<file path="src/rtl/writeback_unit_if.sv">
// Write-back channel: retiring-instruction fields in, register-file write port
// and status out. master = upstream pipeline, slave = writeback_unit.
interface writeback_unit_if;
  logic        in_valid;
  logic        in_ready;
  logic [31:0] alu_data;
  logic [31:0] pc;
  logic [4:0]  rt;
  logic [4:0]  rd;
  logic        reg_dest;
  logic        mem_to_reg;
  logic        jal_signal;
  logic        reg_write;
  logic        mem_valid;
  logic [31:0] mem_data;
  logic        flush;
  logic        wr_en;
  logic [4:0]  wr_addr;
  logic [31:0] wr_data;
  logic        busy;
  logic [31:0] retire_count;

  modport master (
    output in_valid, alu_data, pc, rt, rd, reg_dest, mem_to_reg, jal_signal,
           reg_write, mem_valid, mem_data, flush,
    input  in_ready, wr_en, wr_addr, wr_data, busy, retire_count
  );

  modport slave (
    input  in_valid, alu_data, pc, rt, rd, reg_dest, mem_to_reg, jal_signal,
           reg_write, mem_valid, mem_data, flush,
    output in_ready, wr_en, wr_addr, wr_data, busy, retire_count
  );
endinterface

</file>
<file path="src/rtl/writeback_unit.sv">
// Register-file write sequencer: resolves destination/data of a retiring
// instruction, waits for late load data, and issues a one-cycle write.
module writeback_unit (
  input  logic             clock,
  input  logic             reset_n,
  writeback_unit_if.slave  wb
);

  typedef enum logic [1:0] {
    IDLE     = 2'd0,
    WAIT_MEM = 2'd1,
    COMMIT   = 2'd2
  } state_t;

  state_t      state_reg, state_next;
  logic [4:0]  hold_dest_reg, hold_dest_next;
  logic        hold_we_reg, hold_we_next;
  logic        wr_en_reg, wr_en_next;
  logic [4:0]  wr_addr_reg, wr_addr_next;
  logic [31:0] wr_data_reg, wr_data_next;
  logic [31:0] retire_count_reg, retire_count_next;

  logic        accept;
  logic        in_is_load;
  logic [4:0]  in_dest;
  logic [31:0] in_data;

  // jal overrides both the destination select and the data select.
  always_comb begin
    in_dest = wb.jal_signal ? 5'd31 : (wb.reg_dest ? wb.rd : wb.rt);
    in_data = wb.jal_signal ? (wb.pc + 32'd4)
                            : (wb.mem_to_reg ? wb.mem_data : wb.alu_data);
    in_is_load = wb.reg_write & wb.mem_to_reg & ~wb.jal_signal;
    accept = wb.in_valid & (state_reg == IDLE);
  end

  always_comb begin
    state_next        = state_reg;
    hold_dest_next    = hold_dest_reg;
    hold_we_next      = hold_we_reg;
    wr_en_next        = 1'b0;
    wr_addr_next      = wr_addr_reg;
    wr_data_next      = wr_data_reg;
    retire_count_next = retire_count_reg;
    case (state_reg)
      IDLE: begin
        if (accept) begin
          hold_dest_next = in_dest;
          hold_we_next   = wb.reg_write & (in_dest != 5'd0);
          if (in_is_load) begin
            state_next = WAIT_MEM;
          end else begin
            state_next        = COMMIT;
            wr_en_next        = wb.reg_write & (in_dest != 5'd0);
            wr_addr_next      = in_dest;
            wr_data_next      = in_data;
            retire_count_next = retire_count_reg + 32'd1;
          end
        end
      end
      WAIT_MEM: begin
        // Abort beats a simultaneous data return.
        if (wb.flush) begin
          state_next = IDLE;
        end else if (wb.mem_valid) begin
          state_next        = COMMIT;
          wr_en_next        = hold_we_reg;
          wr_addr_next      = hold_dest_reg;
          wr_data_next      = wb.mem_data;
          retire_count_next = retire_count_reg + 32'd1;
        end
      end
      COMMIT: begin
        state_next = IDLE;
      end
      default: begin
        state_next = IDLE;
      end
    endcase
  end

  always_ff @(posedge clock or negedge reset_n) begin
    if (!reset_n) begin
      state_reg        <= IDLE;
      hold_dest_reg    <= 5'd0;
      hold_we_reg      <= 1'b0;
      wr_en_reg        <= 1'b0;
      wr_addr_reg      <= 5'd0;
      wr_data_reg      <= 32'd0;
      retire_count_reg <= 32'd0;
    end else begin
      state_reg        <= state_next;
      hold_dest_reg    <= hold_dest_next;
      hold_we_reg      <= hold_we_next;
      wr_en_reg        <= wr_en_next;
      wr_addr_reg      <= wr_addr_next;
      wr_data_reg      <= wr_data_next;
      retire_count_reg <= retire_count_next;
    end
  end

  assign wb.in_ready     = (state_reg == IDLE);
  assign wb.busy         = (state_reg != IDLE);
  assign wb.wr_en        = wr_en_reg;
  assign wb.wr_addr      = wr_addr_reg;
  assign wb.wr_data      = wr_data_reg;
  assign wb.retire_count = retire_count_reg;

endmodule
</file>
<file path="src/flat_wrapper.sv">
// flat-port wrapper written by rule: the top's interface ports become plain ports
module writeback_unit_flat 
  (clock, reset_n, wb_in_valid, wb_alu_data, wb_pc, wb_rt, wb_rd, wb_reg_dest, wb_mem_to_reg, wb_jal_signal, wb_reg_write, wb_mem_valid, wb_mem_data, wb_flush, wb_in_ready, wb_wr_en, wb_wr_addr, wb_wr_data, wb_busy, wb_retire_count);
  writeback_unit_if wb_i ();
  input  logic clock;
  input  logic reset_n;
  input wire logic [$bits(wb_i.in_valid)-1:0] wb_in_valid;
  input wire logic [$bits(wb_i.alu_data)-1:0] wb_alu_data;
  input wire logic [$bits(wb_i.pc)-1:0] wb_pc;
  input wire logic [$bits(wb_i.rt)-1:0] wb_rt;
  input wire logic [$bits(wb_i.rd)-1:0] wb_rd;
  input wire logic [$bits(wb_i.reg_dest)-1:0] wb_reg_dest;
  input wire logic [$bits(wb_i.mem_to_reg)-1:0] wb_mem_to_reg;
  input wire logic [$bits(wb_i.jal_signal)-1:0] wb_jal_signal;
  input wire logic [$bits(wb_i.reg_write)-1:0] wb_reg_write;
  input wire logic [$bits(wb_i.mem_valid)-1:0] wb_mem_valid;
  input wire logic [$bits(wb_i.mem_data)-1:0] wb_mem_data;
  input wire logic [$bits(wb_i.flush)-1:0] wb_flush;
  output wire logic [$bits(wb_i.in_ready)-1:0] wb_in_ready;
  output wire logic [$bits(wb_i.wr_en)-1:0] wb_wr_en;
  output wire logic [$bits(wb_i.wr_addr)-1:0] wb_wr_addr;
  output wire logic [$bits(wb_i.wr_data)-1:0] wb_wr_data;
  output wire logic [$bits(wb_i.busy)-1:0] wb_busy;
  output wire logic [$bits(wb_i.retire_count)-1:0] wb_retire_count;
  assign wb_i.in_valid = wb_in_valid;
  assign wb_i.alu_data = wb_alu_data;
  assign wb_i.pc = wb_pc;
  assign wb_i.rt = wb_rt;
  assign wb_i.rd = wb_rd;
  assign wb_i.reg_dest = wb_reg_dest;
  assign wb_i.mem_to_reg = wb_mem_to_reg;
  assign wb_i.jal_signal = wb_jal_signal;
  assign wb_i.reg_write = wb_reg_write;
  assign wb_i.mem_valid = wb_mem_valid;
  assign wb_i.mem_data = wb_mem_data;
  assign wb_i.flush = wb_flush;
  assign wb_in_ready = wb_i.in_ready;
  assign wb_wr_en = wb_i.wr_en;
  assign wb_wr_addr = wb_i.wr_addr;
  assign wb_wr_data = wb_i.wr_data;
  assign wb_busy = wb_i.busy;
  assign wb_retire_count = wb_i.retire_count;
  writeback_unit u_core (.clock(clock), .reset_n(reset_n), .wb(wb_i));
endmodule
</file>
<file path="config.mk">
export PLATFORM = asap7
export DESIGN_NAME = writeback_unit_flat
export DESIGN_NICKNAME = d
export VERILOG_FILES = /design/src/rtl/writeback_unit_if.sv /design/src/rtl/writeback_unit.sv /design/src/flat_wrapper.sv
export SDC_FILE = /design/constraint.sdc
export NUM_CORES = 1
export LEC_CHECK = 0
export BUFFER_PORTS_ARGS = -buffer_cell BUFx4_ASAP7_75t_R
export CORE_AREA = 0.8 0.8 12.6 12.8
export CORNER = TC
export DETAILED_ROUTE_END_ITERATION = 8
export DIE_AREA = 0 0 13.4 13.6
export GPL_ROUTABILITY_DRIVEN = 0
export GPL_TIMING_DRIVEN = 0
export PLACE_DENSITY_LB_ADDON = 0.15
export SLEW_MARGIN = 20
export SYNTH_ARGS = -nofsm -noshare
export SYNTH_HDL_FRONTEND = slang
export SYNTH_SLANG_ARGS = --single-unit
</file>
<file path="constraint.sdc">
# times in ps, capacitances in fF
create_clock -name clock -period 860 [get_ports clock]
set_input_delay 215 -clock clock [delete_from_list [all_inputs] [get_ports clock]]
set_output_delay 215 -clock clock [all_outputs]
set_load 5 [all_outputs]
</file>
======== After elaboration in Yosys (flattened, before gate mapping) ========
Cells that the tools add are included.
word-level totals
  word-level logic and storage cells ...... 56
  register bits ........................... 78
operators by class
  reductions and logical operators ........ 7
  multiplexer cells ....................... 29
  add/subtract/negate cells ............... 2
  bitwise logic cells ..................... 5
  equal/unequal tests ..................... 6
operators with widths
  cell                                                                      number
  32-bit two-way mux                                                        10
  32-bit one-hot mux with 2 select lines                                    2
  32-bit by 1-bit adder with 32-bit output (second input constant)          1
  32-bit by 3-bit adder with 32-bit output (second input constant)          1
  5-bit two-way mux                                                         6
  5-bit one-hot mux with 2 select lines                                     1
  2-bit two-way mux                                                         4
  2-bit inequality test (second input constant)                             3
  5-bit AND reduction                                                       1
  5-bit nonzero test                                                        1
  1-bit AND                                                                 4
  1-bit two-way mux                                                         4
  2-bit one-hot mux with 2 select lines                                     1
  2-bit AND reduction                                                       2
  2-bit nonzero test                                                        2
  3-bit inequality test (second input constant)                             1
  2-bit by 1-bit equality test with 1-bit output (second input constant)    1
  2-bit zero test                                                           1
  2-bit by 1-bit inequality test with 1-bit output (second input constant)  1
  1-bit one-hot mux with 2 select lines                                     1
  1-bit NOT                                                                 1

======== Logic depth before layout (Yosys ltp) ========
Gate-level depths: netlist of run 1.
  depth after elaboration ................. 7
  depth in mapped cells ................... 8
  depth with buffers taken out ............ 6

======== Worst setup path after synthesis of run 1 ========
Ideal clock, no wire load.
  kind .................................... input-to-reg
  start ................................... input wb_in_valid
  end ..................................... register u_core.retire_count_reg[25] (netlist: u_core.wb.retire_count[25])
  data arrival time ....................... 411.4 ps
  path slack .............................. 420.7 ps
  setup time .............................. 27.9 ps
  cell stages on the path ................. 7
  cell sequence ........................... BUFx3 -> NAND2x1 -> OA31x2 -> OR4x1 -> BUFx6f -> OR5x1 -> XNOR2x1
on the way
  longest elaborated chain between the ends .. 3
ends and longest elaborated chain
  item                                                               line                  RTL
  start, declared                                                    flat_wrapper.sv:7     input wire logic [$bits(wb_i.in_valid)-1:0] wb_in_valid;
  1-bit AND                                                          writeback_unit.sv:34  accept = wb.in_valid & (state_reg == IDLE);
  2-bit by 1-bit inequality test with 1-bit output (no source line)  n/a
  5-bit AND reduction (no source line)                               n/a
  end signal, assigned                                               writeback_unit.sv:98  retire_count_reg <= retire_count_next;
  end, declared                                                      writeback_unit.sv:21  logic [31:0] retire_count_reg, retire_count_next;
Every way passes these cells.
A chain may end at the register's enable or synchronous reset.

======== Worst setup path after layout of run 1 ========
  start ................................... register u_core.state_reg[0]
  end ..................................... output wb_busy
on the way
  longest elaborated chain between the ends .. 1
ends and longest elaborated chain
  item                    line                   RTL
  start, declared         writeback_unit.sv:15   state_t state_reg, state_next;
  start signal, assigned  writeback_unit.sv:92   state_reg <= state_next;
  2-bit nonzero test      writeback_unit.sv:103  assign wb.busy = (state_reg != IDLE);
  end, declared           flat_wrapper.sv:23     output wire logic [$bits(wb_i.busy)-1:0] wb_busy;
Every way passes these cells.

==> impl_metrics.yaml, run 1 <==
setup_path:
  cp_data_arrival_time_ps: 252
  critical_path.reg2reg.startpoint: "u_core.state_reg[1]"
  worst-r2r-setup-slack_ps: 507
  regToRegEndpoint: "u_core.wb.wr_data[2]"
  cp_class: "reg2out"
  critical_path.endpoint_type: "output port"
  critPathLaunchType: "flip-flop"
  crit_path_start: "u_core.state_reg[0]"
  timing.reg2reg.worst_path_depth: 7
  cp.required_ps: 645
  critPathMaxFanout: 10
route:
  detail_route.vias_per_cell: 7.30
  m3_length_mm: 1.01
  m2_routed_length_um: 652
  routed_wl_mm: 2.05
  detailroute.via_count: 6926
  routed-wl-m4_um: 266
  drc: 0
  wire_per_inst_um: 2.16
  postRouteAntennaNets: 0
  dr.first_iter.drc_count: 205
  drt_first_pass_iters: 5
clock_tree:
  clkSlewWorstSetupHoldPaths_ps: 25
  clock_latency_ps: 65
  clk_root_buffer_cell: "BUFx4_ASAP7_75t_R"
  maximum_level_of_the_cts_h_tree: 3
  cts-buffers-inserted: 9
  post_cts.resized_instances: 0
  clock_tree_from_tritoncts: "built"
  cts.hold.buffers_added: 0
  cts_setup_buffers: 0
  clk_path_buf_depth: 2
  numClockSinks: 78
hold_path:
  hold_path_depth: 1
  min-delay-start: "u_core.wb.wr_data[9]"
  timing.hold.worst_endpoint: "u_core.wb.wr_data[9]"
  hold_class: "reg2reg"
synthesis:
  synth_sequential_area_ratio: 0.375
  yosys_warnings: 1
  postSynthRegisterBits: 78
  netlist_area_um2: 78.9
  yosys_most_used_dff: "DFFASRHQNx1_ASAP7_75t_R"
  synth.top_cell.area_share: 0.375
  number_of_different_library_cells_in_the_post_synthesis_netlist: 37
  avgSynthCellArea_um2: 0.135
  post_synth_inst_count: 585
  synth-async-reset-ratio: 1.00
  synth_top_area_cell: "DFFASRHQNx1_ASAP7_75t_R"
  cells_taking_the_most_area_after_synthesis: "DFFASRHQNx1_ASAP7_75t_R, OA211x2_ASAP7_75t_R, INVx1_ASAP7_75t_R"
sta:
  clock_skew_ps: 4.60
  grt_setup_unrepaired: "false"
  report.final.setup_viol: 0
  max_slew_margin: 0.130
  drv_slew: 0
  tightestPinTransition_ps: 278
  setup_tns_ps: 0
  period_utilisation_layout: 0.543
  period_needed_ps: 467
  achievable-frequency_ghz: 2.14
  final_hold_viol_count: 0
layout:
  design.final.nets: 971
  finalInstanceArea_um2: 105
  fill_cells: 719
  area_growth_pct: 33.6
  fraction_of_the_core_area_covered_by_cells_at_the_end_of_the_flow: 0.754
  post_route_cells_drive_above_1_share: 0.444
  antenna-diode-count: 0
place:
  io_buffers: 183
  place.detailed.hpwl_mm: 1.67
  dpl-instance-area_um2: 104
grt:
  first_global_vias: 6545
  globalRouteTotalUtil: 0.138
  total_global_routing_overflow: 0
  first_pass_grt_wire_length_mm: 3.14
  maximum_number_of_pins_on_one_net_before_global_route_repair: 79
power_and_ir_drop:
  p_per_area_mw_per_mm2: 3550
  p_leak_nw: 79.4
  peakVddDrop_mv: 1.07
floorplanning:
  floorplan.io_pins: 187
  effective_utilization_at_floorplan: 0.564
  fp-row-count: 44
  fp.dieW_um: 13.4
  die_h_um: 13.6
  die_area_um2: 182
  core_um2: 140
job:
  max_cap_viol_count: 0
run_status:
  status: "finished, final reports clean"
==> worst max-delay path: stages (launching register included) <==
cell                     delay [ps]
DFFASRHQNx1_ASAP7_75t_R          70
BUFx3_ASAP7_75t_R                34
AND2x2_ASAP7_75t_R               37
INVx1_ASAP7_75t_R                12
BUFx4_ASAP7_75t_R                31
==> Yosys cell counts, types with 8 or more instances <==
| cell type | number |
|---|---|
| INVx1_ASAP7_75t_R | 96 |
| DFFASRHQNx1_ASAP7_75t_R | 78 |
| AO21x1_ASAP7_75t_R | 42 |
| OA211x2_ASAP7_75t_R | 37 |
| BUFx2_ASAP7_75t_R | 28 |
| AND2x2_ASAP7_75t_R | 26 |
| OA21x2_ASAP7_75t_R | 24 |
| OR4x1_ASAP7_75t_R | 24 |
| AND3x1_ASAP7_75t_R | 21 |
| XOR2x2_ASAP7_75t_R | 21 |
| OR3x1_ASAP7_75t_R | 20 |
| XNOR2x2_ASAP7_75t_R | 20 |
| AND4x1_ASAP7_75t_R | 18 |
| NAND2x1_ASAP7_75t_R | 18 |
| AO221x1_ASAP7_75t_R | 15 |
| AND5x1_ASAP7_75t_R | 12 |
| AOI21x1_ASAP7_75t_R | 12 |
| OR2x2_ASAP7_75t_R | 11 |
| XNOR2x1_ASAP7_75t_R | 9 |
| OAI21x1_ASAP7_75t_R | 8 |
==> layout by cell type (no fill, tap or decap), types with 4 or more instances in the layout <==
cell | Yosys | final
AND2x2_ASAP7_75t_R | 26 | 26
AND3x1_ASAP7_75t_R | 21 | 21
AND4x1_ASAP7_75t_R | 18 | 18
AND5x1_ASAP7_75t_R | 12 | 12
AO21x1_ASAP7_75t_R | 42 | 42
AO221x1_ASAP7_75t_R | 15 | 15
AOI211x1_ASAP7_75t_R | 5 | 5
AOI21x1_ASAP7_75t_R | 12 | 12
AOI22x1_ASAP7_75t_R | 4 | 4
BUFx2_ASAP7_75t_R | 28 | 29
BUFx4_ASAP7_75t_R | 0 | 192
DFFASRHQNx1_ASAP7_75t_R | 78 | 78
INVx1_ASAP7_75t_R | 96 | 96
NAND2x1_ASAP7_75t_R | 18 | 18
NOR2x1_ASAP7_75t_R | 7 | 7
OA211x2_ASAP7_75t_R | 37 | 37
OA21x2_ASAP7_75t_R | 24 | 24
OA22x2_ASAP7_75t_R | 6 | 6
OAI21x1_ASAP7_75t_R | 8 | 8
OR2x2_ASAP7_75t_R | 11 | 11
OR3x1_ASAP7_75t_R | 20 | 20
OR4x1_ASAP7_75t_R | 24 | 24
TIEHIx1_ASAP7_75t_R | 1 | 78
XNOR2x1_ASAP7_75t_R | 9 | 9
XNOR2x2_ASAP7_75t_R | 20 | 20
XOR2x2_ASAP7_75t_R | 21 | 21
==> area by class of cell <==
class                   count  area [um^2]  area share
clock inverters             3        0.277     0.00263
repair buffers            183         18.7       0.177
multi-input cells         377         42.6       0.404
well taps                  88         2.57      0.0243
flip-flops and latches     78         29.6       0.280
inverters                  97         4.26      0.0404
plain buffers              32         2.45      0.0232
clock buffers              13         1.60      0.0152
tie cells                  78         3.41      0.0324
==> power breakdown <==
| group | internal [W] | switching [W] | leakage [nW] |
|---|---|---|---|
| Sequential | 0.000116 | 0.0000144 | 13.6 |
| Clock | 0.0000363 | 0.0000393 | 2.40 |
| Combinational | 0.0000805 | 0.0000873 | 63.4 |
==> routing by layer <==
metal  up-vias  share of wire  global-route usage
M7           -              0                   0
M6           0              0                   0
M5           0          0.060              0.0523
M4         133           0.13              0.0479
M3         643           0.49               0.280
M2        3634           0.32               0.298
M1        2516              -                   -
==> cells by family (layout without fill, tap and decap cells) <==
logic type | Yosys count | after routing | share of synthesized area
other | 1 | 78 | 0.000554
xor gates and xnor gates | 50 | 50 | 0.103
DFF | 78 | 78 | 0.375
buffers and inverters | 129 | 328 | 0.0850
AOI/OAI and AO/OA | 164 | 164 | 0.240
and+or+nand+nor | 163 | 163 | 0.196
==> metrics by stage <==
step | setup WS (ps) | hold WS, ps | instances | total power [W]
2_1_floorplan | 421 | 54.2 | 662 | 0.000237
3_3_place_gp | 386 | 55.6 | 933 | 0.000299
3_5_place_dp | 382 | 58.0 | 933 | 0.000301
4_1_cts | 395 | 57.1 | 949 | 0.000374
5_1_grt | 385 | 57.9 | 949 | 0.000385
6_report | 393 | 56.7 | 949 | 0.000374
==> how the worst max path moves through the flow <==
stage | endpoint | slack (ps) | cells past startpoint
4_1_cts | wb_busy | 395 | 4
6_report | wb_busy | 393 | 4
3_5_place_dp | u_core.wb.wr_data[2] | 382 | 8
5_1_grt | wb_busy | 385 | 4
3_3_place_gp | u_core.wb.wr_data[2] | 386 | 8
2_1_floorplan | u_core.wb.retire_count[25] | 421 | 7
No activity file was read; power rests on OpenSTA's default activity.
==> run 2: changes to the inputs <==
--- a/config.mk
+++ b/config.mk
@@ -5,11 +5,12 @@
 export SDC_FILE = /design/constraint.sdc
 export NUM_CORES = 1
 export LEC_CHECK = 0
+export ABC_AREA = 1
 export BUFFER_PORTS_ARGS = -buffer_cell BUFx4_ASAP7_75t_R
-export CORE_AREA = 0.8 0.8 12.6 12.8
+export CORE_AREA = 0.8 0.8 15 15.2
 export CORNER = TC
 export DETAILED_ROUTE_END_ITERATION = 8
-export DIE_AREA = 0 0 13.4 13.6
+export DIE_AREA = 0 0 15.8 16
 export GPL_ROUTABILITY_DRIVEN = 0
 export GPL_TIMING_DRIVEN = 0
 export PLACE_DENSITY_LB_ADDON = 0.15
==> constraint.sdc (replaced) <==
# times in ps, capacitances in fF
create_clock -name clock -period 390 [get_ports clock]
set_input_delay 97.5 -clock clock [delete_from_list [all_inputs] [get_ports clock]]
set_output_delay 97.5 -clock clock [all_outputs]
set_load 5 [all_outputs]
==> impl_metrics.yaml, run 2 <==
grt:
  grt_busiest_layer: "M2"
  gr-usage-m3: 0.220
  first_pass_grt_wire_length_mm: 3.69
  grt_util_m2: 0.263
  total_global_routing_overflow: 0
  globalRouteTotalUtil: 0.115
  maximum_number_of_pins_on_one_net_before_global_route_repair: 79
  first_global_vias: 7385
  globalRoutem4Util: 0.0451
route:
  routed_wl_mm: 2.35
  detailroute.via_count: 7839
  detail_route.vias_per_cell: 6.62
  dr.first_iter.drc_count: 173
  postRouteAntennaNets: 0
  m3_length_mm: 1.11
  routed-wl-m4_um: 251
  wire_per_inst_um: 1.98
  drt_first_pass_iters: 4
  drc: 0
  m2_routed_length_um: 878
place:
  place.detailed.hpwl_mm: 1.94
  io_buffers: 184
  dpl-instance-area_um2: 123
  placement.setup.worst_slack_ps: 18.0
sta:
  final_hold_viol_count: 0
  grt_setup_unrepaired: "false"
  achievable-frequency_ghz: 3.15
  period_needed_ps: 317
  tightestPinTransition_ps: 208
  clock_skew_ps: 4.35
  drv_slew: 0
  postLayoutSetupSlackWorst_ps: 73.0
  period_utilisation_layout: 0.813
  max_slew_margin: 0.350
  report.final.setup_viol: 0
  setup_tns_ps: 0
setup_path:
  cp_data_arrival_time_ps: 365
  critical_path.endpoint_type: "flip-flop"
  critPathLaunchType: "flip-flop"
  critPathMaxFanout: 10
  cp.required_ps: 438
  cp_class: "reg2reg"
synthesis:
  ys_top_cells_by_count: "INVx1_ASAP7_75t_R, NAND2x1_ASAP7_75t_R, NOR2x1_ASAP7_75t_R"
  avgSynthCellArea_um2: 0.122
  netlist_area_um2: 98.0
  synth-async-reset-ratio: 1.00
  synth_sequential_area_ratio: 0.302
  post_synth_inst_count: 802
  synth.top_cell.area_share: 0.302
  yosys.cell_count.top_type: "INVx1_ASAP7_75t_R"
  yosys_warnings: 1
  synth_top_area_cell: "DFFASRHQNx1_ASAP7_75t_R"
  postSynthRegisterBits: 78
  cells_taking_the_most_area_after_synthesis: "DFFASRHQNx1_ASAP7_75t_R, NAND2x1_ASAP7_75t_R, OAI21x1_ASAP7_75t_R"
  number_of_different_library_cells_in_the_post_synthesis_netlist: 37
  yosys_most_used_dff: "DFFASRHQNx1_ASAP7_75t_R"
floorplanning:
  fp.dieW_um: 15.8
  die_h_um: 16
  floorplan.io_pins: 187
  die_area_um2: 253
  effective_utilization_at_floorplan: 0.484
  core_um2: 202
  fp-row-count: 53
clock_tree:
  cts_setup_buffers: 0
  post_cts.resized_instances: 0
  cts.hold.buffers_added: 0
  numClockSinks: 78
  maximum_level_of_the_cts_h_tree: 3
  clk_root_buffer_cell: "BUFx4_ASAP7_75t_R"
  clock_latency_ps: 66
  clkSlewWorstSetupHoldPaths_ps: 26
  clk_path_buf_depth: 2
  clock_tree_from_tritoncts: "built"
  cts-buffers-inserted: 9
layout:
  multi_input_gate_area_um2: 59.8
  seqCellArea_um2: 29.6
  final_common_cell: "BUFx4_ASAP7_75t_R"
  design.final.nets: 1189
  fill_cells: 1219
  area_growth_pct: 27.3
  post_route_cells_drive_above_1_share: 0.288
  antenna-diode-count: 0
  most-common-layout-cells: "BUFx4_ASAP7_75t_R, INVx1_ASAP7_75t_R, NAND2x1_ASAP7_75t_R"
  finalInstanceArea_um2: 125
power_and_ir_drop:
  p_leak_nw: 93.2
  p_clk_frac: 0.177
  p_int_w: 0.000475
  swShare: 0.430
  peakVddDrop_mv: 3.34
  p_sw_w: 0.000358
  total_power_w: 0.000834
  seqPwrFrac: 0.330
  combinationalPowerShare: 0.493
  p_per_area_mw_per_mm2: 6680
hold_path:
  hold_class: "in2reg"
job:
  max_cap_viol_count: 0
run_status:
  status: "finished, final reports clean"
-- run 2: cell count changes in the layout (fill, tap and decap cells not counted), moves of 13 or more --
cell                 previous run  this run
NAND2x1_ASAP7_75t_R            18       127
NOR2x1_ASAP7_75t_R              7       100
OAI21x1_ASAP7_75t_R             8        78
OA211x2_ASAP7_75t_R            37         3
INVx1_ASAP7_75t_R              96       129
AOI21x1_ASAP7_75t_R            12        42
NAND3x1_ASAP7_75t_R             0        24
OA21x2_ASAP7_75t_R             24         5
XNOR2x2_ASAP7_75t_R            20         1
AND3x1_ASAP7_75t_R             21         8
AO21x1_ASAP7_75t_R             42        29
-- run 2: metrics by stage --
step                std cells  utilization  hold WS [ps]
floorplan                 879            -          54.4
global placement         1169        0.609          56.3
detailed placement       1169        0.609          56.8
CTS                      1184        0.617          41.4
global route             1184        0.617          37.4
finish                   1184        0.617          43.5
-- run 2: kinds of logic after synthesis --
group,synth area share
buffers and inverters,0.0875
and+or+nand+nor,0.335
xor gates and xnor gates,0.0458
AOI/OAI and AO/OA,0.229
other,0.000446
DFF,0.302
-- run 2: layout make-up --
class / instances / area share
multi-input cells: 562 / 0.479
well taps: 106 / 0.0248
clock buffers: 11 / 0.00934
inverters: 132 / 0.0467
plain buffers: 29 / 0.0220
flip-flops and latches: 78 / 0.237
repair buffers: 184 / 0.150
clock inverters: 4 / 0.00315
tie cells: 78 / 0.0273
-- run 2: path summary, 6_finish.rpt --
path                                           from  slack, ps  depth (start not counted)                   endpoint
worst max-delay path            u_core.state_reg[1]         73                          7      u_core.wb.wr_data[28]
worst min-delay path                   wb_mem_valid         44                          2        u_core.state_reg[0]
worst max register to register  u_core.state_reg[1]         73                          7      u_core.wb.wr_data[28]
worst min register to register   u_core.hold_we_reg         55                          1         u_core.hold_we_reg
max in group asynchronous                   reset_n        272                          1       u_core.wb.wr_addr[4]
min in group asynchronous                   reset_n         61                          1  u_core.wb.retire_count[9]
-- run 2: power by group through the flow --
stage	clock network (W)	registers (W)	logic, W
final	0.000147	0.000275	0.000411
after floorplan	0	0.000276	0.000275
after CTS	0.000150	0.000275	0.000414
after global routing	0.000158	0.000278	0.000430
after global placement	0	0.000280	0.000412
after detailed placement	0	0.000281	0.000413
-- run 2: metal layers --
layer  vias to the layer above  share of wire
M2                        4199           0.37
M4                         120           0.11
M3                         465           0.47
M5                           0          0.047
M7                           -              0
M6                           0              0
M1                        3055              -
-- run 2: critical path, stage by stage (launching register included) --
cell and delay [ps]:
DFFASRHQNx1_ASAP7_75t_R 74, INVx1_ASAP7_75t_R 18, NOR2x1_ASAP7_75t_R 20, BUFx2_ASAP7_75t_R 37
INVx1_ASAP7_75t_R 54, BUFx2_ASAP7_75t_R 58, OAI21x1_ASAP7_75t_R 19, OAI21x1_ASAP7_75t_R 16
==> run 3: changes to the inputs <==
--- a/config.mk
+++ b/config.mk
@@ -5,12 +5,12 @@
 export SDC_FILE = /design/constraint.sdc
 export NUM_CORES = 1
 export LEC_CHECK = 0
-export ABC_AREA = 1
+export ABC_AREA = 0
 export BUFFER_PORTS_ARGS = -buffer_cell BUFx4_ASAP7_75t_R
-export CORE_AREA = 0.8 0.8 15 15.2
+export CORE_AREA = 0.8 0.8 13.8 14
 export CORNER = TC
 export DETAILED_ROUTE_END_ITERATION = 8
-export DIE_AREA = 0 0 15.8 16
+export DIE_AREA = 0 0 14.6 14.8
 export GPL_ROUTABILITY_DRIVEN = 0
 export GPL_TIMING_DRIVEN = 0
 export PLACE_DENSITY_LB_ADDON = 0.15
==> constraint.sdc (replaced) <==
# times in ps, capacitances in fF
create_clock -name clock -period 260 [get_ports clock]
set_input_delay 65 -clock clock [delete_from_list [all_inputs] [get_ports clock]]
set_output_delay 65 -clock clock [all_outputs]
set_load 5 [all_outputs]
==> impl_metrics.yaml, run 3 (synthesis results as in run 1) <==
power_and_ir_drop:
  p_clk_frac: 0.183
  total_power_w: 0.00132
  p_leak_nw: 95.7
  seqPwrFrac: 0.318
  combinationalPowerShare: 0.499
  swShare: 0.380
  p_per_area_mw_per_mm2: 11500
  p_sw_w: 0.000501
  p_int_w: 0.000817
  peakVddDrop_mv: 4.18
grt:
  first_pass_grt_wire_length_mm: 3.33
  first_global_vias: 6695
  globalRouteTotalUtil: 0.123
  total_global_routing_overflow: 0
  maximum_number_of_pins_on_one_net_before_global_route_repair: 79
run_status:
  status: "finished with violations"
  violated_checks: "negative setup slack"
setup_path:
  critical_path.reg2reg.startpoint: "u_core.wb.retire_count[15]"
  critPathMaxStageDelay_ps: 65
  critPathMaxFanout: 6
  cp_class: "reg2reg"
  critical_path.endpoint_type: "flip-flop"
  critPathLaunchType: "flip-flop"
  timing.reg2reg.worst_path_depth: 5
  crit_buf_inv: 0
  critical_path.cell_chain: "OR5x1 -> OR4x1 -> OR4x2 -> OR3x1 -> XNOR2x2"
  critical_path.top_delay_family: "simple AND/OR/NAND/NOR gates"
  critPathSlowestCell: "DFFASRHQNx1_ASAP7_75t_R"
  regToRegEndpoint: "u_core.wb.retire_count[27]"
  cp.required_ps: 309
  worst-r2r-setup-slack_ps: -41
  cp_data_arrival_time_ps: 349
clock_tree:
  clock_latency_ps: 65
  clk_root_buffer_cell: "BUFx4_ASAP7_75t_R"
  cts-buffers-inserted: 9
  clock_tree_from_tritoncts: "built"
  clk_path_buf_depth: 2
  numClockSinks: 78
  clkSlewWorstSetupHoldPaths_ps: 27
  maximum_level_of_the_cts_h_tree: 3
route:
  detailroute.via_count: 7203
  routed_wl_mm: 2.22
  wire_per_inst_um: 2.19
  drt_first_pass_iters: 4
  drc: 0
  postRouteAntennaNets: 0
  detail_route.vias_per_cell: 7.10
  dr.first_iter.drc_count: 230
sta:
  tightestPinTransition_ps: 221
  period_utilisation_layout: 1.16
  drv_slew: 0
  max_slew_margin: 0.311
  clock_skew_ps: 4.20
  postLayoutSetupSlackWorst_ps: -40.6
  grt_setup_unrepaired: "true"
  achievable-frequency_ghz: 3.33
  period_needed_ps: 301
  report.final.setup_viol: 71
  final_hold_viol_count: 0
floorplanning:
  fp-row-count: 48
  effective_utilization_at_floorplan: 0.470
  core_um2: 168
  die_h_um: 14.8
  floorplan.io_pins: 187
  fp.dieW_um: 14.6
  die_area_um2: 216
layout:
  fraction_of_the_core_area_covered_by_cells_at_the_end_of_the_flow: 0.684
  post_route_cells_drive_above_1_share: 0.498
  area_growth_pct: 45.5
  design.final.nets: 1029
  fill_cells: 909
  final_cells: 1015
  seqCellArea_um2: 29.6
  finalInstanceArea_um2: 115
  multi_input_gate_area_um2: 43.3
  antenna-diode-count: 0
  final_common_cell: "BUFx4_ASAP7_75t_R"
  most-common-layout-cells: "BUFx4_ASAP7_75t_R, INVx1_ASAP7_75t_R, DFFASRHQNx1_ASAP7_75t_R, TIEHIx1_ASAP7_75t_R, BUFx3_ASAP7_75t_R"
place:
  place.detailed.hpwl_mm: 1.67
  placed_cells: 941
  dpl-instance-area_um2: 105
  placement.setup.worst_slack_ps: -58.9
  io_buffers: 183
hold_path:
  hold_class: "in2async"
job:
  max_cap_viol_count: 0
-- run 3: cell count changes in the layout (fill, tap and decap cells not counted), sizes merged, moves of 13 or more --
cell	before	now
NAND2	131	18
NOR2	103	7
OAI21	78	8
BUF	224	283
INV	136	102
OA211	3	37
AOI21	42	12
XNOR2	1	29
NAND3	24	0
OA21	5	24
AND3	8	21
AO21	29	42
-- run 3: layer usage --
| layer | track usage | up-vias | wire length (um) |
|---|---|---|---|
| M7 | 0 | - | 0 |
| M6 | 0 | 0 | 0 |
| M5 | 0.0390 | 0 | 102 |
| M4 | 0.0376 | 119 | 302 |
| M3 | 0.252 | 598 | 1100 |
| M2 | 0.274 | 3853 | 716 |
| M1 | - | 2633 | - |
-- run 3: worst max-delay path by stage --
stage	startpoint	end	slack [ps]	cells past startpoint
2_1_floorplan	u_core.wb.retire_count[4]	u_core.wb.retire_count[25]	-41	6
3_3_place_gp	wb_pc[9]	u_core.wb.wr_data[26]	-56	6
3_5_place_dp	wb_pc[9]	u_core.wb.wr_data[26]	-59	6
4_1_cts	u_core.wb.retire_count[4]	u_core.wb.retire_count[25]	-44	6
5_1_grt	u_core.state_reg[0]	u_core.wb.retire_count[27]	-46	7
6_report	u_core.wb.retire_count[15]	u_core.wb.retire_count[27]	-41	5
-- run 3: worst register-to-register path: stages, from the launching register on --
cell and delay (ps):
DFFASRHQNx1_ASAP7_75t_R 65, OR5x1_ASAP7_75t_R 61, OR4x1_ASAP7_75t_R 42, OR4x2_ASAP7_75t_R 51, OR3x1_ASAP7_75t_R 36, XNOR2x2_ASAP7_75t_R 30
-- run 3: power groups by stage --
stage | Sequential, W | Combinational (W) | Clock, W
6_report | 0.000420 | 0.000657 | 0.000241
3_5_place_dp | 0.000440 | 0.000563 | 0
2_1_floorplan | 0.000434 | 0.000355 | 0
4_1_cts | 0.000419 | 0.000638 | 0.000242
5_1_grt | 0.000424 | 0.000680 | 0.000254
3_3_place_gp | 0.000439 | 0.000559 | 0
-- run 3: repair_timing --
action,CTS,global route
endpoints found under the hold margin,0,0
gates cloned,5,0
endpoints found under the setup margin,81,91
pin swaps,22,24
resized for setup,64,24
setup buffers,36,20
hold buffers,0,0
-- run 3: layout make-up --
cell class / count / share of cell area
clock inverter: 5 / 0.00597
multi-input combinational: 377 / 0.377
tap: 96 / 0.0244
timing repair buffer: 240 / 0.217
tie: 78 / 0.0297
sequential: 78 / 0.258
inverter: 97 / 0.0403
timing repair inverter: 1 / 0.00102
clock buffer: 11 / 0.0113
buffer: 32 / 0.0361
-- run 3: metrics by stage --
stage | TNS, ps | hold slack [ps]
finish | -1763 | 21.9
global placement | -2311 | 56.3
global route | -2258 | 24.5
floorplan | -785 | 43.8
CTS | -1551 | 26.2
detailed placement | -2363 | 57.2
